### src/rtl/if_fetch_unit.sv
// rtl/if_fetch_unit.sv - instruction fetch unit: PC issue, in-order memory responses, prefetch FIFO
// Define IF_PERF_CNT_EN to build the perf_fetched / perf_bubble counters.
module if_fetch_unit #(
  parameter int                ADDR_W     = 32,
  parameter int                INSTR_W    = 32,
  parameter logic [ADDR_W-1:0] RESET_PC   = '0,
  parameter int                FIFO_DEPTH = 4
) (
  input  logic               clk,
  input  logic               rst,
  input  logic               redirect_valid,
  input  logic [ADDR_W-1:0]  redirect_addr,
  output logic               imem_req_valid,
  input  logic               imem_req_ready,
  output logic [ADDR_W-1:0]  imem_req_addr,
  input  logic               imem_rsp_valid,
  input  logic [INSTR_W-1:0] imem_rsp_data,
  output logic               out_valid,
  input  logic               out_ready,
  output logic [ADDR_W-1:0]  out_pc,
  output logic [ADDR_W-1:0]  out_pc_inc,
  output logic [INSTR_W-1:0] out_instr
`ifdef IF_PERF_CNT_EN
  ,
  output logic [31:0]        perf_fetched,
  output logic [31:0]        perf_bubble
`endif
);

  localparam int                PTR_W   = $clog2(FIFO_DEPTH);
  localparam int                CNT_W   = PTR_W + 1;
  localparam logic [ADDR_W-1:0] PC_STEP = ADDR_W'(INSTR_W / 8);
  localparam logic [CNT_W:0]    DEPTH_C = (CNT_W + 1)'(FIFO_DEPTH);

  logic [ADDR_W-1:0]  fetch_pc;
  logic [ADDR_W-1:0]  rsp_pc;
  logic [CNT_W-1:0]   outstanding;
  logic [CNT_W-1:0]   drop_cnt;
  logic [CNT_W-1:0]   fifo_count;
  logic [PTR_W-1:0]   rd_ptr;
  logic [PTR_W-1:0]   wr_ptr;
  logic [ADDR_W-1:0]  pc_mem    [FIFO_DEPTH];
  logic [INSTR_W-1:0] instr_mem [FIFO_DEPTH];

  logic [CNT_W:0] in_use;
  logic           issue;
  logic           rsp_ok;
  logic           push;
  logic           pop;
  logic           fifo_nonempty;

  // Reserving a FIFO slot per outstanding request means a push can never overflow.
  always_comb begin
    in_use         = {1'b0, fifo_count} + {1'b0, outstanding};
    fifo_nonempty  = (fifo_count != '0);
    imem_req_valid = !rst && !redirect_valid && (in_use < DEPTH_C);
    imem_req_addr  = fetch_pc;
    issue          = imem_req_valid && imem_req_ready;
    rsp_ok         = imem_rsp_valid && (outstanding != '0);
    push           = rsp_ok && !redirect_valid && (drop_cnt == '0);
    out_valid      = !rst && !redirect_valid && fifo_nonempty;
    pop            = out_valid && out_ready;
  end

  always_comb begin
    out_pc    = RESET_PC;
    out_instr = '0;
    if (!rst) begin
      out_pc = fifo_nonempty ? pc_mem[rd_ptr] : rsp_pc;
      if (fifo_nonempty) out_instr = instr_mem[rd_ptr];
    end
    out_pc_inc = out_pc + PC_STEP;
  end

  always_ff @(posedge clk) begin
    if (rst) begin
      fetch_pc    <= RESET_PC;
      rsp_pc      <= RESET_PC;
      outstanding <= '0;
      drop_cnt    <= '0;
      fifo_count  <= '0;
      rd_ptr      <= '0;
      wr_ptr      <= '0;
    end else begin
      if (issue && !rsp_ok)      outstanding <= outstanding + CNT_W'(1);
      else if (!issue && rsp_ok) outstanding <= outstanding - CNT_W'(1);

      if (redirect_valid) begin
        fetch_pc   <= redirect_addr;
        rsp_pc     <= redirect_addr;
        fifo_count <= '0;
        rd_ptr     <= '0;
        wr_ptr     <= '0;
        // Every request still in flight is stale, including ones already marked for dropping.
        drop_cnt   <= rsp_ok ? outstanding - CNT_W'(1) : outstanding;
      end else begin
        if (issue) fetch_pc <= fetch_pc + PC_STEP;
        if (rsp_ok && drop_cnt != '0) drop_cnt <= drop_cnt - CNT_W'(1);
        if (push) begin
          wr_ptr <= wr_ptr + PTR_W'(1);
          rsp_pc <= rsp_pc + PC_STEP;
        end
        if (pop) rd_ptr <= rd_ptr + PTR_W'(1);
        if (push && !pop)      fifo_count <= fifo_count + CNT_W'(1);
        else if (!push && pop) fifo_count <= fifo_count - CNT_W'(1);
      end
    end
  end

  always_ff @(posedge clk) begin
    if (push) begin
      pc_mem[wr_ptr]    <= rsp_pc;
      instr_mem[wr_ptr] <= imem_rsp_data;
    end
  end

`ifdef IF_PERF_CNT_EN
  always_ff @(posedge clk) begin
    if (rst) begin
      perf_fetched <= '0;
      perf_bubble  <= '0;
    end else begin
      if (pop && perf_fetched != 32'hFFFF_FFFF) perf_fetched <= perf_fetched + 32'd1;
      if (out_ready && !out_valid && perf_bubble != 32'hFFFF_FFFF) perf_bubble <= perf_bubble + 32'd1;
    end
  end
`endif

endmodule

### config.mk
export PLATFORM = asap7
export DESIGN_NAME = if_fetch_unit
export DESIGN_NICKNAME = d
export VERILOG_FILES = /design/src/rtl/if_fetch_unit.sv
export SDC_FILE = /design/constraint.sdc
export NUM_CORES = 1
export LEC_CHECK = 0
export BUFFER_PORTS_ARGS = -buffer_cell BUFx2_ASAP7_75t_R
export CORE_ASPECT_RATIO = 1.5
export CORE_MARGIN = 1
export CORE_UTILIZATION = 60
export CORNER = BC
export CTS_CLUSTER_SIZE = 24
export DETAILED_ROUTE_END_ITERATION = 10
export PLACE_DENSITY = 0.89
export SYNTH_ARGS = -nofsm -noshare
export SYNTH_HDL_FRONTEND = slang
export SYNTH_SLANG_ARGS = --single-unit
### constraint.sdc
# times in ps, capacitances in fF
create_clock -name clk -period 460 [get_ports clk]
set_input_delay 92 -clock clk [delete_from_list [all_inputs] [get_ports clk]]
set_output_delay 92 -clock clk [all_outputs]
set_load 3 [all_outputs]
### asap7_excerpts/config.mk
# From asap7/config.mk (excerpt)
# The design's config.mk overrides what is set with ?=.
export DONT_USE_CELLS          = *x1p*_ASAP7* *xp*_ASAP7*
export DONT_USE_CELLS          += SDF* ICG*
export IO_PLACER_H             ?= M4
export IO_PLACER_V             ?= M5
export MIN_ROUTING_LAYER       ?= M2
export MIN_CLK_ROUTING_LAYER   ?= M4
export MAX_ROUTING_LAYER       ?= M7
### asap7_excerpts/tech.lef
# From asap7/lef/asap7_tech_1x_201209.lef (excerpt)
LAYER M1
  TYPE ROUTING ;
  DIRECTION VERTICAL ;
  PITCH 0.036 ;
  WIDTH 0.018 ;
END M1
LAYER M2
  TYPE ROUTING ;
  DIRECTION HORIZONTAL ;
  WIDTH 0.018 ;
  PITCH 0.045 0.036 ;
END M2
LAYER M3
  TYPE ROUTING ;
  DIRECTION VERTICAL ;
  PITCH 0.036 ;
  WIDTH 0.018 ;
END M3
LAYER M4
  TYPE ROUTING ;
  DIRECTION HORIZONTAL ;
  PITCH 0.048 ;
  WIDTH 0.024 ;
END M4
LAYER M5
  TYPE ROUTING ;
  DIRECTION VERTICAL ;
  PITCH 0.048 ;
  WIDTH 0.024 ;
END M5
LAYER M6
  TYPE ROUTING ;
  DIRECTION HORIZONTAL ;
  PITCH 0.064 ;
  WIDTH 0.032 ;
END M6
LAYER M7
  TYPE ROUTING ;
  DIRECTION VERTICAL ;
  PITCH 0.064 ;
  WIDTH 0.032 ;
  TYPE ROUTING ;
  DIRECTION VERTICAL ;
END M7
# From asap7/lef/asap7sc7p5t_28_R_1x_220121a.lef (excerpt)
SITE asap7sc7p5t
  CLASS CORE ;
  SIZE 0.054 BY 0.270 ;
END asap7sc7p5t
### asap7_excerpts/setRC.tcl
# From asap7/setRC.tcl (excerpt)
# kohm/um and fF/um, for estimates until the routed wires are extracted.
set_layer_rc -layer M2 -resistance 4.62311E-02 -capacitance 1.84542E-01
set_layer_rc -layer M3 -resistance 3.63251E-02 -capacitance 1.53955E-01
set_layer_rc -layer M4 -resistance 2.03083E-02 -capacitance 1.89434E-01
set_layer_rc -layer M5 -resistance 1.93005E-02 -capacitance 1.71593E-01
set_layer_rc -layer M6 -resistance 1.18619E-02 -capacitance 1.76146E-01
set_layer_rc -layer M7 -resistance 1.25311E-02 -capacitance 1.47030E-01
set_wire_rc -signal -resistance 3.23151E-02 -capacitance 1.73323E-01
set_wire_rc -clock -resistance 5.13971E-02 -capacitance 1.44549E-01
### asap7_excerpts/cells.lib
/* Parts of the Liberty data used for synthesis and timing (excerpt, values as in the source).
   Cells: for some kinds of gate, the type with the most instances after synthesis of run 1. It also
   covers part of the worst setup path after layout of run 1. Delay tables are given for some arcs
   of that path, cut to the rows and columns near its slews and loads. Of an arc's conditions, only
   those that set its delay on the path are kept. Further tables are examples, with their first few
   index points only. All files have the units and conditions of the first. Everything else is left
   out. */
/* asap7/lib/NLDM/asap7sc7p5t_INVBUF_RVT_FF_nldm_220122.lib.gz */
library (asap7sc7p5t_INVBUF_RVT_FF_nldm_211120) {
  delay_model : table_lookup;
  capacitive_load_unit (1,ff);
  leakage_power_unit : "1pW";
  time_unit : "1ps";
  voltage_unit : "1V";
  nom_temperature : 0;
  nom_voltage : 0.77;
  operating_conditions (PVT_0P77V_0C) {
    process : 1;
    temperature : 0;
    voltage : 0.77;
  }
  lu_table_template (delay_template_7x7_x1) {
    variable_1 : input_net_transition;
    variable_2 : total_output_net_capacitance;
  }
  cell (BUFx12f_ASAP7_75t_R) {
    area : 0.26244;
    pin (Y) {
      direction : output;
      function : "A";
      timing () {
        related_pin : "A";
        timing_sense : positive_unate;
        timing_type : combinational;
        cell_fall (delay_template_7x7_x1) {
          index_1 ("10, 20, 40");
          index_2 ("5.76, 11.52, 23.04");
          values ( \
            "13.8548, 15.603, 18.5397", \
            "16.8647, 18.6264, 21.5805", \
            "21.2243, 23.0763, 26.1282" \
          );
        }
      }
    }
    pin (A) {
      direction : input;
      capacitance : 2.60175;
    }
  }
  cell (INVx1_ASAP7_75t_R) {
    area : 0.04374;
    leakage_power () {
      value : 32.6162;
    }
    pin (Y) {
      direction : output;
      function : "!A";
    }
    pin (A) {
      direction : input;
      capacitance : 0.683716;
    }
  }
}
/* asap7/lib/NLDM/asap7sc7p5t_OA_RVT_FF_nldm_211120.lib.gz */
library (asap7sc7p5t_OA_RVT_FF_nldm_211120) {
  lu_table_template (delay_template_7x7_x1) {
    variable_1 : input_net_transition;
    variable_2 : total_output_net_capacitance;
  }
  cell (OA22x2_ASAP7_75t_R) {
    area : 0.1458;
    pin (Y) {
      direction : output;
      function : "(A1 * B1) + (A1 * B2) + (A2 * B1) + (A2 * B2)";
      timing () {
        related_pin : "A1";
        timing_sense : positive_unate;
        timing_type : combinational;
        when : "(!A2 * B1 * !B2)";
        cell_rise (delay_template_7x7_x1) {
          index_1 ("10, 20");
          index_2 ("1.44, 2.88, 5.76");
          values ( \
            "18.1024, 20.6611, 25.0419", \
            "21.1577, 23.6848, 28.0538" \
          );
        }
      }
    }
    pin (A1) {
      direction : input;
      capacitance : 0.610814;
    }
    pin (A2) {
      direction : input;
      capacitance : 0.649591;
    }
    pin (B1) {
      direction : input;
      capacitance : 0.563203;
    }
    pin (B2) {
      direction : input;
      capacitance : 0.618206;
    }
  }
}
/* asap7/lib/NLDM/asap7sc7p5t_SIMPLE_RVT_FF_nldm_211120.lib.gz */
library (asap7sc7p5t_SIMPLE_RVT_FF_nldm_250407) {
  lu_table_template (delay_template_7x7) {
    variable_1 : input_net_transition;
    variable_2 : total_output_net_capacitance;
  }
  power_lut_template (power_template_7x7) {
    variable_1 : input_transition_time;
    variable_2 : total_output_net_capacitance;
  }
  cell (AND4x2_ASAP7_75t_R) {
    area : 0.11664;
    pin (Y) {
      direction : output;
      function : "(A * B * C * D)";
      timing () {
        related_pin : "B";
        timing_sense : positive_unate;
        timing_type : combinational;
        cell_rise (delay_template_7x7) {
          index_1 ("5, 10, 20");
          index_2 ("2.88, 5.76");
          values ( \
            "28.3533, 33.6849", \
            "29.3006, 34.6245", \
            "31.3066, 36.6259" \
          );
        }
      }
    }
    pin (A) {
      direction : input;
      capacitance : 0.656848;
    }
    pin (B) {
      direction : input;
      capacitance : 0.613642;
    }
    pin (C) {
      direction : input;
      capacitance : 0.611367;
    }
    pin (D) {
      direction : input;
      capacitance : 0.629098;
    }
  }
  cell (NAND2x1_ASAP7_75t_R) {
    area : 0.08748;
    cell_leakage_power : 73.0228;
    leakage_power () {
      value : 73.0228;
    }
    pin (Y) {
      direction : output;
      function : "(!A) + (!B)";
      timing () {
        related_pin : "B";
        timing_sense : negative_unate;
        timing_type : combinational;
        cell_rise (delay_template_7x7) {
          index_1 ("5, 10, 20");
          index_2 ("0.72, 1.44, 2.88");
          values ( \
            "6.22961, 8.31209, 12.2772", \
            "7.80387, 9.91639, 13.8902", \
            "10.0462, 12.84, 17.2648" \
          );
        }
      }
      internal_power () {
        related_pin : "B";
        rise_power (power_template_7x7) {
          index_1 ("5, 10");
          index_2 ("0.72, 1.44");
          values ( \
            "0.258992, 0.283162", \
            "0.236216, 0.257186" \
          );
        }
      }
    }
    pin (A) {
      direction : input;
      capacitance : 1.07898;
    }
    pin (B) {
      direction : input;
      capacitance : 1.08055;
    }
  }
  cell (XOR2x2_ASAP7_75t_R) {
    area : 0.16038;
    pin (Y) {
      direction : output;
      function : "(A * !B) + (!A * B)";
      timing () {
        related_pin : "A";
        timing_sense : non_unate;
        timing_type : combinational;
        cell_rise (delay_template_7x7) {
          index_1 ("10, 20, 40");
          index_2 ("1.44, 2.88, 5.76");
          values ( \
            "24.9618, 27.5928, 32.0635", \
            "27.5547, 30.1879, 34.6614", \
            "31.3886, 34.001, 38.463" \
          );
        }
      }
    }
    pin (A) {
      direction : input;
      capacitance : 0.995826;
    }
    pin (B) {
      direction : input;
      capacitance : 1.08174;
    }
  }
}
/* asap7/lib/NLDM/asap7sc7p5t_SEQ_RVT_FF_nldm_220123.lib */
library (asap7sc7p5t_SEQ_RVT_FF_nldm_220123) {
  lu_table_template (delay_template_7x7) {
    variable_1 : input_net_transition;
    variable_2 : total_output_net_capacitance;
  }
  power_lut_template (passive_power_template_7x1) {
    variable_1 : input_transition_time;
  }
  cell (DFFHQNx1_ASAP7_75t_R) {
    area : 0.2916;
    leakage_power () {
      value : 150.698;
    }
    pin (QN) {
      direction : output;
      function : "IQN";
    }
    pin (CLK) {
      direction : input;
      capacitance : 0.52201;
      internal_power () {
        when : "(!D * !QN)";
        fall_power (passive_power_template_7x1) {
          index_1 ("5, 10, 20");
          values ( \
            "0.729938, 0.724046, 0.718802" \
          );
        }
      }
    }
    pin (D) {
      direction : input;
      capacitance : 0.62135;
    }
    ff (IQN,IQNN) {
      clocked_on : "CLK";
      next_state : "!D";
    }
  }
  cell (DFFHQNx3_ASAP7_75t_R) {
    area : 0.32076;
    pin (QN) {
      direction : output;
      function : "IQN";
      timing () {
        related_pin : "CLK";
        timing_sense : non_unate;
        timing_type : rising_edge;
        cell_fall (delay_template_7x7) {
          index_1 ("10, 20, 40");
          index_2 ("1.44, 2.88, 5.76");
          values ( \
            "47.4838, 50.7415, 56.0784", \
            "50.23, 53.4892, 58.8273", \
            "54.1743, 57.4321, 62.7642" \
          );
        }
      }
    }
    pin (CLK) {
      direction : input;
      capacitance : 0.522174;
    }
    pin (D) {
      direction : input;
      capacitance : 0.621641;
    }
    ff (IQN,IQNN) {
      clocked_on : "CLK";
      next_state : "!D";
    }
  }
}
## Word-level counts from Yosys, hierarchy flattened

Memories as Yosys holds them, arrays and structs flattened. A register that Yosys moved wholly into a read port is not among the register bits.
Index checks and enable logic that the tools add are counted.

| word-level totals | value |
|---|---|
| flip-flop bits (word level) | 77 |
| input bits | 70 |
| output and inout port bits | 130 |
| memories | 2 |
| word-level logic and storage cells | 71 |
| memory bits (writable) | 256 |

| cells by class | value |
|---|---|
| $lt $le $gt $ge | 1 |
| reductions and logical operators | 29 |
| add/sub/neg operators | 11 |
| multiplexer cells | 21 |

Memory list:

| name | words | bits a word | read ports | clocked after memory_dff | write ports | RTL line | RTL |
|---|---|---|---|---|---|---|---|
| instr_mem | 4 | 32 | 1 | 1 | 1 | 43 | `logic [INSTR_W-1:0] instr_mem [FIFO_DEPTH];` |
| pc_mem | 4 | 32 | 1 | 1 | 1 | 42 | `logic [ADDR_W-1:0] pc_mem [FIFO_DEPTH];` |

Operator list:

| cell | number |
|---|---|
| 32-bit two-way mux | 8 |
| 32-bit by 3-bit adder with 32-bit output, second input constant | 3 |
| 3-bit two-way mux | 7 |
| 1-bit logical AND | 13 |
| 2-bit nonzero test | 5 |
| 3-bit nonzero test | 3 |
| 3-bit by 1-bit subtractor with 3-bit output, second input constant | 3 |
| 2-bit two-way mux | 4 |
| 3-bit by 1-bit adder with 3-bit output, second input constant | 2 |
| 1-bit logical NOT | 6 |
| 2-bit by 1-bit adder with 2-bit output, second input constant | 2 |
| 3-bit by 3-bit adder with 4-bit output | 1 |
| 4-bit by 3-bit < comparator with 1-bit output, second input constant | 1 |
| 3-bit logical NOT | 1 |
| 1-bit two-way mux | 2 |
| 2-bit OR reduction | 1 |

## Logic depth before layout (Yosys ltp)

Gate-level depths: netlist of run 1.

| logic depth | value |
|---|---|
| word-level depth | 8 |
| depth in mapped cells | 13 |
| depth with buffers taken out | 10 |

## Worst setup path after synthesis of run 1

Ideal clock, no wire load.

| path | value |
|---|---|
| kind | input to output |
| start | input rst |
| end | output out_pc_inc[31] |
| cell stages on the path | 9 |
| path slack | 39.4 ps |
| data arrival time | 328.6 ps |
| buffers on the path | 3 |
| required time | 368.0 ps |
| cell sequence | BUFx2 BUFx2 BUFx2 AOI21x1 OA31x2 AND4x1 AND4x1 AND4x1 XOR2x2 |

| on the way | value |
|---|---|
| longest elaborated chain between the ends | 2 |

RTL lines:

| what | RTL line | RTL |
|---|---|---|
| start: declaration | 10 | `input logic rst,` |
| 32-bit two-way mux | 68 | `if (!rst) begin` |
| net out_pc[23] | 20 | `output logic [ADDR_W-1:0] out_pc,` |
| 32-bit by 3-bit adder with 32-bit output | 72 | `out_pc_inc = out_pc + PC_STEP;` |
| end: declaration | 21 | `output logic [ADDR_W-1:0] out_pc_inc,` |

The timed path passes the listed nets, and every way through them passes these cells.

## The excerpt's cells in the synthesized netlist of run 1

Cells by type:

| library cell | number | total area (µm²) |
|---|---|---|
| DFFHQNx1 | 333 | 97.103 |
| NAND2x1 | 267 | 23.357 |
| INVx1 | 200 | 8.748 |
| XOR2x2 | 21 | 3.368 |
| OA22x2 | 1 | 0.146 |
| types not in the excerpt (30) | 1220 | 119.964 |
| all cells | 2042 | 252.686 |

## Worst setup path after layout of run 1, arc by arc

Loads are pin plus wire capacitance. Wire resistance can move a delay away from a plain table lookup.

| launch | value |
|---|---|
| kind | register to output |
| launch clock arrival | 65.3 ps |

Arc by arc:

| library cell | timing arc | edges | wire delay to the input (ps) | input transition (ps) | output load (fF) | cell delay (ps) |
|---|---|---|---|---|---|---|
| DFFHQNx3 | CLK->QN | rise->fall | 0.0 | 13.7 | 2.22 | 50.2 |
| BUFx6f | A->Y | fall->fall | 0.2 | 20.1 | 9.51 | 19.2 |
| BUFx12f | A->Y | fall->fall | 1.9 | 14.0 | 9.22 | 15.6 |
| BUFx12f | A->Y | fall->fall | 1.6 | 10.1 | 6.49 | 13.7 |
| NAND2x1 | B->Y | fall->rise | 1.5 | 8.6 | 0.52 | 6.8 |
| OA211x2 | B->Y | rise->rise | 0.0 | 12.2 | 1.46 | 21.5 |
| OA22x2 | A1->Y | rise->rise | 0.1 | 10.4 | 1.52 | 18.3 |
| OA21x2 | A2->Y | rise->rise | 0.1 | 8.9 | 2.18 | 17.5 |
| AND4x2 | B->Y | rise->rise | 0.3 | 11.4 | 4.34 | 31.6 |
| BUFx6f | A->Y | rise->rise | 1.7 | 22.9 | 3.44 | 16.0 |
| AND4x2 | A->Y | rise->rise | 0.4 | 7.5 | 5.12 | 31.0 |
| AND3x1 | C->Y | rise->rise | 1.8 | 25.3 | 1.10 | 20.8 |
| XOR2x2 | A->Y | rise->rise | 0.1 | 11.5 | 1.39 | 25.2 |
| BUFx6f | A->Y | rise->rise | 0.1 | 8.8 | 3.37 | 12.5 |

| at the end point | value |
|---|---|
| data arrival time | 375.4 ps |
| required time | 368.0 ps |
| path slack | -7.4 ps |

==> results.md, run 1 <==
* FMAX at roughly 2100 MHz
* Fin. max-slew vios at 0
* WP data required at roughly 370 ps
* Drt pass-1 iters at 4
* Post-DR wirelength/cell at 2.37 um
* Largest net degree at the start of global routing at 70
* Overall routing resource usage at 0.129
* Ys Warns at 1
* Reg clk slew, reported paths at around 17 ps
* TritonCTS Buffers at 18
* Die area at between 500 and 600 sq um
* Initial drt markers at 447
* Routed WL at ~5600 um
* Clock Latency Late Sink at about 67 ps
* Nets at ~2.2k
* Hold Fails Final Rpt at 0
* Via density at between 7 and 8
* H-tree Lvls at 1
* Critical path arrival at 375 ps
* Die height at around 27 um
* Max-cap violations at 0
* Hold Path Sink: imem_req_addr[8]$_SDFFE_PP0P_
* Most frequent CP cell: BUFx6f
* Fraction of layout cells with a size suffix above 1 at 0.406
* Synthesis-stage register bit count at roughly 330
* Hold Path Class: input port to register
* Hold depth at 2
* Leak Pwr at between 150 and 200 nW
* CTS tree: built
* Final RePlAce weighted congestion at ~0.58
* FP Rows at around 90
* Failing checks: setup timing
* GR Util M3 at 0.289
* Final setup skew at 7.13 ps
* Clk pwr share at 0.253
* Core area at approximately 410 sq um
* Int Power at 2.19 mW
* Crit path time final at roughly 470 ps
* Setup violators final at 2
* Clock sinks at roughly 330
* Sequential power share at 0.494
* R2r endpoint: imem_req_addr[31]$_SDFFE_PP0P_
* Relative slew slack at 0.405
* Syn_area_per_cell at 0.124 sq um
* Global Route M4 Usage at 0.0299
* Dpl cell area at 264 sq um
* N_diodes at 0
* M4 wire len at 704 um
* Vias in the first global route at around 17k
* Cell area after layout at around 280 sq um
* Clk buf depth at 3
* Switching Share at 0.280
* Antenna-violating nets left at 0
* Reg2Reg Depth at 8
* Crit-path max cell delay at 50 ps
* Startpoint types: register
* CP Class: register to output pin
* CP max stage cell: DFFHQNx3
* Sequential area share after synthesis at 0.384
* Power Dens Cells at around 11000 nW/um^2
* Switch Pwr at roughly 850 uW
* Final worst slack at -7.39 ps
* Slew of the pin with the lowest slew margin at around 190 ps
* Footprint of the multi-input gates at 134 sq um
* Max FO, Critical Path at 8
* Drt drc at 0
* Post-synth cell types at 35
* Area Growth Syn to Fin at 8.94%
* First-pass GRT wire length at 8550 um
* Routed length on M3 at around 2900 um
* Tcrit/Tclk final at 1.02
* Reg2reg start: imem_req_addr[5]$_SDFFE_PP0P_
* RSZ-0062 raised after global routing: yes
* Die Wd at 18.8 um
* R2r setup slk at around 100 ps
* Gr busiest metal: M3
* Sequential Area at between 90 and 100 sq um
* Clock root buffer: BUFx8
* Port bufs at around 200
* Cells along the critical path: BUFx6f, BUFx12f, BUFx12f, NAND2x1, OA211x2, OA22x2, OA21x2, AND4x2, BUFx6f, AND4x2, AND3x1, XOR2x2, BUFx6f
* Outcome: finished with violations
* Starting density of the core at 0.610
* Comb pwr share at 0.253
* Vias at around 18k
* Syn Nets at between 2k and 2.5k
* Filler instances at slightly above 2k
* Async set-or-reset flop fraction in the synthesized netlist at 0
* Peak VDD IR at between 0.007 and 0.008 V
* Cells after synthesis at 2042
* CP endpoint kind: output pin
* HP Start: redirect_addr[8]
* Wl on M2 at 1810 um
* Grt ovf at 0
* Io pins at 200
* M2 usage at 0.278
* Pre-CTS WS at approximately 22 ps
* Mapped Area at 253 sq um
* Dpl hpwl at slightly below 4000 um
* Ys flop type: DFFHQNx1
## cells by family (layout without fill, tap and decap cells)
group | Yosys count | after routing | synth area share
DFF | 333 | 333 | 0.384
adders and majority gates | 2 | 2 | 0.00133
xor gates and xnor gates | 50 | 50 | 0.0319
buffers and inverters | 386 | 503 | 0.0886
AOI/OAI and AO/OA | 620 | 620 | 0.265
and+or+nand+nor | 651 | 651 | 0.229
## stage by stage
stage	setup TNS, ps	cells	power (mW)	utilization	hold WS (ps)
finish	-11.0	2343	3.04	0.664	37.5
global route	-27.5	2343	3.11	0.664	34.5
CTS	-11.1	2334	3.03	0.660	37.6
detailed placement	0	2288	2.29	0.637	37.6
global placement	0	2288	2.28	0.637	37.2
floorplan	0	2042	2.19	-	36.5
## how the worst max path moves through the flow
stage,startpoint,cells after the start,slack [ps],to
floorplan,rst,9,39,out_pc_inc[31]
global placement,rst,9,24,out_pc_inc[27]
detailed placement,rst,9,22,out_pc_inc[27]
CTS,register,13,-5,out_pc_inc[26]
global route,register,13,-12,out_pc_inc[27]
finish,register,13,-7,out_pc_inc[27]
## routing by layer
layer  vias up  share of wire
M1        6973              -
M2        9867           0.33
M3        1219           0.52
M4         115           0.13
M5           0          0.023
M6           0              0
M7           -              0
## cells in the mapped netlist, drive strengths merged, types with 9 or more instances
library cell / n / area (sq um)
AND2: 134 / 11.7
AND3: 31 / 2.71
AND4: 9 / 0.919
AO21: 161 / 14.1
AO32: 18 / 2.10
AOI21: 63 / 7.35
BUF: 186 / 13.6
DFFHQN: 333 / 97.1
INV: 200 / 8.75
NAND2: 267 / 23.4
NOR2: 119 / 10.4
OA21: 176 / 18.0
OA211: 166 / 19.4
OA31: 14 / 3.06
OAI21: 9 / 1.05
OR2: 14 / 1.22
OR3: 51 / 4.46
OR4: 14 / 1.44
OR5: 9 / 1.05
XNOR2: 29 / 4.68
XOR2: 21 / 3.37
## state kept, by name, summed over array words and instances (netlist names), named ones only
register / count
outstanding: 3
instr_mem: 128
rd_ptr: 2
drop_cnt: 3
wr_ptr: 2
fifo_count: 3
pc_mem: 128
rsp_pc: 31
imem_req_addr: 31
## power by group through the flow
stage	clock network (mW)	logic (mW)	registers (mW)
final	0.769	0.767	1.50
after global routing	0.800	0.798	1.51
after CTS	0.769	0.762	1.50
after detailed placement	0	0.755	1.54
after global placement	0	0.743	1.54
after floorplan	0	0.678	1.51
## what timing repair did
action / in CTS / in global routing
endpoints found under the setup margin: 16 / 14
setup buffers: 11 / 6
cloned: 5 / 3
hold buffers: 0 / 0
pin swaps: 5 / 10
resized for setup: 28 / 20
## placed cells by master (no fill, tap or decap), types with 4 or more instances in the layout
| cell type | Yosys | layout |
|---|---|---|
| AO32x1 | 18 | 18 |
| OR4x1 | 13 | 13 |
| AND3x1 | 31 | 25 |
| XNOR2x2 | 27 | 27 |
| AO21x1 | 161 | 161 |
| XOR2x2 | 21 | 21 |
| BUFx3 | 1 | 49 |
| NAND2x1 | 267 | 266 |
| OA31x2 | 14 | 14 |
| OR3x1 | 51 | 51 |
| OA211x2 | 166 | 166 |
| INVx1 | 200 | 198 |
| OR2x2 | 14 | 14 |
| OAI21x1 | 9 | 9 |
| DFFHQNx1 | 333 | 329 |
| AND4x2 | 0 | 4 |
| BUFx4f | 0 | 4 |
| BUFx8 | 0 | 5 |
| BUFx6f | 1 | 16 |
| AND3x2 | 0 | 5 |
| NOR2x1 | 119 | 119 |
| AOI21x1 | 63 | 63 |
| AND2x2 | 134 | 132 |
| AND4x1 | 9 | 5 |
| OA21x2 | 176 | 176 |
| BUFx2 | 184 | 202 |
| BUFx16f | 0 | 18 |
| OR5x1 | 9 | 9 |
## worst max-delay path: cells and delay by family (launching register included)
kind / cells / cell delay [ps]
compound gates: 3 / 57
flops: 1 / 50
simple gates: 4 / 90
buf+inv: 5 / 77
xor+xnor: 1 / 25
## layout make-up
class | count | share of cell area
Sequential cell | 333 | 0.353
Timing Repair Buffer | 273 | 0.0852
Clock buffer | 28 | 0.0233
Multi-Input combinational cell | 1323 | 0.485
Inverter | 200 | 0.0319
Clock inverter | 2 | 0.00175
Tap cell | 184 | 0.0195
Note: power is estimated with default switching activity, not from simulation.
==> run 2, diff against run 1 <==
==> constraint.sdc (replaced) <==
# times in ps, capacitances in fF
create_clock -name clk -period 480 [get_ports clk]
set_input_delay 96 -clock clk [delete_from_list [all_inputs] [get_ports clk]]
set_output_delay 96 -clock clk [all_outputs]
set_load 3 [all_outputs]
==> results.md, run 2 (synthesis results as in run 1) <==
* R2r setup slk at 118 ps
* Relative slew slack at 0.502
* Hold Fails Final Rpt at 0
* Sequential power share at 0.492
* Nets at ~2.2k
* RSZ-0062 raised after global routing: yes
* Min Hold Slack at between 30 and 40 ps
* HP Start: redirect_addr[8]
* Io pins at 200
* TritonCTS Buffers at 18
* FMAX at 2080 MHz
* Critical path arrival at roughly 380 ps
* Top Layer Used: M5
* Max FO, Critical Path at 8
* Reg2reg start: imem_req_addr[3]$_SDFFE_PP0P_
* Switching Share at 0.280
* Leak Pwr at between 150 and 200 nW
* Comb pwr share at 0.250
* Post-DR wirelength/cell at around 2.4 um
* Dpl hpwl at approximately 3700 um
* Clock Latency Late Sink at slightly above 70 ps
* Reg clk slew, reported paths at roughly 17 ps
* Final worst slack at -0.113 ps
* Initial drt markers at 479
* CP endpoint kind: output pin
* Slew of the pin with the lowest slew margin at about 160 ps
* Final setup skew at between 10 and 15 ps
* Hold Path Class: input port to register
* Overall routing resource usage at 0.126
* First-pass GRT wire length at 8450 um
* FP Rows at ~90
* M4 wire len at 665 um
* Fin. max-slew vios at 0
* Hold_buf cts at 0
* R2r endpoint: imem_req_addr[31]$_SDFFE_PP0P_
* H-tree Lvls at 1
* Final RePlAce weighted congestion at 0.558
* Port bufs at approximately 200
* Clk pwr share at 0.258
* Reg2Reg Depth at 8
* N_diodes at 0
* Tcrit/Tclk final at 1.00
* Fraction of layout cells with a size suffix above 1 at 0.402
* Max-cap violations at 0
* Crit path time final at slightly below 500 ps
* WP data required at 384 ps
* Routed WL at roughly 5500 um
* Antenna-violating nets left at 0
* Vias at 18.2k
* Routed length on M3 at approximately 2900 um
* Core area at slightly above 400 sq um
* Commonest cells after routing, fill and taps aside: DFFHQNx1 (329), NAND2x1 (267), BUFx2 (201)
* Top flop regs: instr_mem x128, pc_mem x128
* Commonest non-fill, non-tap cell in the layout: DFFHQNx1
* Clock root buffer: BUFx8
* Clock sinks at about 330
* Starting density of the core at 0.610
* Hold Path Sink: imem_req_addr[8]$_SDFFE_PP0P_
* Startpoint types: register
* Setup violators final at 1
* Grt ovf at 0
* Hold depth at 2
* Clk buf depth at 3
* Pre-CTS WS at ~24 ps
* Drt drc at 0
* Via density at ~7.8
* Area Growth Syn to Fin at 8.58%
* CP Class: register to output pin
* Die area at between 500 and 600 sq um
* CTS tree: built
* Switch Pwr at 820 uW
* Drt pass-1 iters at 4
* Die height at 27.1 um
* Wl on M2 at between 1500 and 2000 um
* Power Dens Cells at roughly 11000 nW/um^2
* Int Power at around 2.1 mW
* Failing checks: setup timing
* Fin util at 0.662
* Largest net degree at the start of global routing at about 120
* Die Wd at approximately 19 um
* Outcome: finished with violations
* Peak VDD IR at between 0.009 and 0.01 V
* Vias in the first global route at 17.0k
-- run 2: cell types whose count changed in the layout (fill, tap and decap cells not counted), moves of 2 or more --
cell / before / now
BUFx3: 49 / 32
BUFx4: 2 / 0
BUFx6f: 16 / 21
CKINVDCx12: 0 / 2
BUFx12: 0 / 2
-- run 2: worst max-delay path by stage --
stage          startpoint        endpoint  slack [ps]  cells after the start
2_1_floorplan         rst  out_pc_inc[31]          51                      9
3_3_place_gp          rst  out_pc_inc[31]          26                      9
3_5_place_dp          rst  out_pc_inc[31]          24                      9
4_1_cts          register  out_pc_inc[27]          -1                     12
5_1_grt          register  out_pc_inc[27]          -7                     12
6_report         register  out_pc_inc[27]        -0.1                     11
-- run 2: per-stage QoR --
| stage | setup TNS [ps] | std cells | instance area, sq um | power, mW |
|---|---|---|---|---|
| after floorplan | 0 | 2042 | 253 | 2.10 |
| after global placement | 0 | 2274 | 263 | 2.18 |
| after detailed placement | 0 | 2274 | 263 | 2.19 |
| after CTS | -1.16 | 2319 | 273 | 2.92 |
| after global routing | -14.6 | 2328 | 274 | 2.99 |
| final | -0.113 | 2328 | 274 | 2.93 |
-- run 2: cell type report --
type	count	area, sq um
fillers	1964	140
multi-input cells	1323	134
flip-flops and latches	333	97.2
repair buffers	257	22.1
inverters	200	8.79
clock buffers	29	6.55
well taps	184	5.37
clock inverters	2	0.758
-- run 2: what timing repair did --
item,in CTS,in global routing
setup endpoints to repair,14,11
resized for setup,31,15
pin swaps,7,10
setup buffers,12,9
gates cloned,3,1
-- run 2: per-layer routing --
metal  track usage  vias up
M7               0        -
M6               0        0
M5          0.0216        0
M4          0.0280       99
M3           0.279     1205
M2           0.282     9962
M1               -     6941
-- run 2: worst max-delay path: stages (launching register included) --
cell      delay, ps
DFFHQNx3         66
BUFx12f          23
NAND2x1           8
OA211x2          21
OA31x2           25
AND4x1           26
AND4x2           32
BUFx6f           15
AND4x2           32
AND3x1           21
XOR2x2           25
BUFx6f           12
-- run 2: power groups by stage --
stage,Clock [mW],Sequential (mW),Combinational [mW]
after global placement,0,1.47,0.706
after floorplan,0,1.45,0.650
after global routing,0.782,1.45,0.758
after CTS,0.754,1.44,0.725
after detailed placement,0,1.48,0.716
final,0.756,1.44,0.731
==> run 3, diff against run 2 <==
--- a/config.mk
+++ b/config.mk
@@ -5,7 +5,7 @@
 export SDC_FILE = /design/constraint.sdc
 export NUM_CORES = 1
 export LEC_CHECK = 0
-export BUFFER_PORTS_ARGS = -buffer_cell BUFx2_ASAP7_75t_R
+export BUFFER_PORTS_ARGS = -buffer_cell BUFx3_ASAP7_75t_R
 export CORE_ASPECT_RATIO = 1.5
 export CORE_MARGIN = 1
 export CORE_UTILIZATION = 60
==> results.md, run 3 (synthesis results as in run 1) <==
* Hold Fails Final Rpt at 0
* Critical path arrival at 375 ps
* CTS tree: built
* Crit-path max cell delay at ~52 ps
* Commonest non-fill, non-tap cell in the layout: DFFHQNx1
* Hold Path Class: register to register
* Die height at ~27 um
* Grt ovf at 0
* Top flop regs: instr_mem x128, pc_mem x128
* HP Start: pc_mem[1][11]$_DFFE_PP_
* Drt pass-1 iters at 6
* Leak Pwr at 201 nW
* Clock sinks at 333
* Reg2reg start: imem_req_addr[3]$_SDFFE_PP0P_
* Slew of the pin with the lowest slew margin at 272 ps
* Clock Latency Late Sink at between 60 and 70 ps
* Vias at between 15k and 20k
* R2r setup slk at approximately 120 ps
* Max FO, Critical Path at 11
* Antenna-violating nets left at 0
* R2r endpoint: imem_req_addr[31]$_SDFFE_PP0P_
* Peak VDD IR at ~0.007 V
* Relative slew slack at 0.151
* Drt drc at 0
* Clock root buffer: BUFx8
* Cell area after layout at roughly 280 sq um
* Core area at 414 sq um
* FP Rows at slightly above 90
* Area Growth Syn to Fin at 9.08%
* Filler instances at 1957
* Hold_buf cts at 0
* First-pass GRT wire length at 8380 um
* Nets at 2217
* Port bufs at between 150 and 200
* CP max stage cell: DFFHQNx3
* Hold Path Sink: pc_mem[1][11]$_DFFE_PP_
* Routed WL at 5500 um
* Final RePlAce weighted congestion at 0.566
* N_diodes at 0
* WP data required at between 300 and 400 ps
* Reg clk slew, reported paths at about 14 ps
* Pre-CTS WS at about 23 ps
* Final setup skew at 7.99 ps
* Largest net degree at the start of global routing at between 100 and 150
* Final worst slack at 8.52 ps
* Io pins at 200
* Worst path bufs/invs at 4
* Die area at 509 sq um
* Clk buf depth at 3
* Outcome: completed
* Hold depth at 1
* Die Wd at 18.8 um
* H-tree Lvls at 1
* Post-DR wirelength/cell at around 2.4 um
* RSZ-0062 raised after global routing: yes
* Fin. max-slew vios at 0
* Dpl hpwl at ~3800 um
* Crit path time final at about 470 ps
* Post-Route Setup TNS at 0 ps
* Fin util at 0.665
* Initial drt markers at 398
* FMAX at approximately 2100 MHz
* Setup violators final at 0
* TritonCTS Buffers at 17
* CP endpoint kind: output pin
* Via density at 7.77
* Delay-heaviest family, CP: simple AND/OR/NAND/NOR gates
* Power Dens Cells at ~10000 nW/um^2
* Reg2Reg Depth at 8
* Dpl cell area at about 270 sq um
* Vias in the first global route at ~17k
* Overall routing resource usage at 0.125
* Commonest cells after routing, fill and taps aside: DFFHQNx1 (328), NAND2x1 (267), BUFx3 (250)
* Tcrit/Tclk final at 0.982
* Startpoint types: register
* Fraction of layout cells with a size suffix above 1 at 0.402
* Max-cap violations at 0
* CP Class: register to output pin
* Starting density of the core at 0.610
* Cells along the critical path: BUFx3, BUFx16f, BUFx6f, NAND2x1, OA211x2, OA31x2, AND4x2, AND4x1, AND4x1, XOR2x2, BUFx3
==> run 3: cell types whose count changed in the layout (fill, tap and decap cells not counted), moves of 2 or more <==
cell,previous run,this run
CKINVDCx12,2,0
BUFx12,2,0
BUFx3,32,250
BUFx6f,21,11
BUFx2,201,2
==> run 3: worst reg2reg max path: cells and delay by family, from the launching register on <==
family	cells	stage delay (ps)
AO/OA/AOI/OAI	2	24
AND/OR/NAND/NOR	6	275
flip-flops	1	50
==> run 3: layout make-up <==
cell class	instances	area [sq um]	share of cell area
tap	184	5.37	0.0195
inverter	200	8.81	0.0319
sequential	333	97.2	0.353
timing repair buffer	271	25.5	0.0926
clock buffer	20	5.28	0.0191
multi-input combinational	1323	133	0.484
==> run 3: how the worst max path moves through the flow <==
stage,from,end,cells after the start
final,register,out_pc_inc[31],11
after detailed placement,rst,out_pc_inc[27],9
after CTS,register,out_pc_inc[27],10
after global routing,register,out_pc_inc[27],13
after global placement,rst,out_pc_inc[27],9
after floorplan,rst,out_pc_inc[31],9
==> run 3: timing repair <==
| item | CTS | global route |
|---|---|---|
| gates cloned | 3 | 2 |
| setup buffers | 10 | 19 |
| pin swaps | 2 | 10 |
| endpoints found under the setup margin | 14 | 9 |
| gates resized for setup | 21 | 10 |
| endpoints found under the hold margin | 0 | 0 |
==> run 3: stage by stage <==
step           std cells  total power, mW  hold WS (ps)
6_report            2331             2.83          37.6
5_1_grt             2331             2.89          37.7
4_1_cts             2310             2.83          37.9
3_5_place_dp        2277             2.21          37.6
3_3_place_gp        2277             2.20          37.3
2_1_floorplan       2042             2.10          36.5
==> run 3: where the power goes <==
group	internal (mW)	switching, mW	total, mW
combinational	0.434	0.308	0.742
clock	0.306	0.344	0.649
sequential	1.31	0.133	1.44
total	2.05	0.785	2.83
==> run 3: routing by layer <==
layer  vias to the layer above  wire, um  global-route usage
M1                        6958         -                   -
M3                        1256      2850               0.277
M5                           0       114              0.0199
M7                           -         0                   0
M4                         102       699              0.0276
M6                           0         0                   0
M2                        9807      1830               0.280
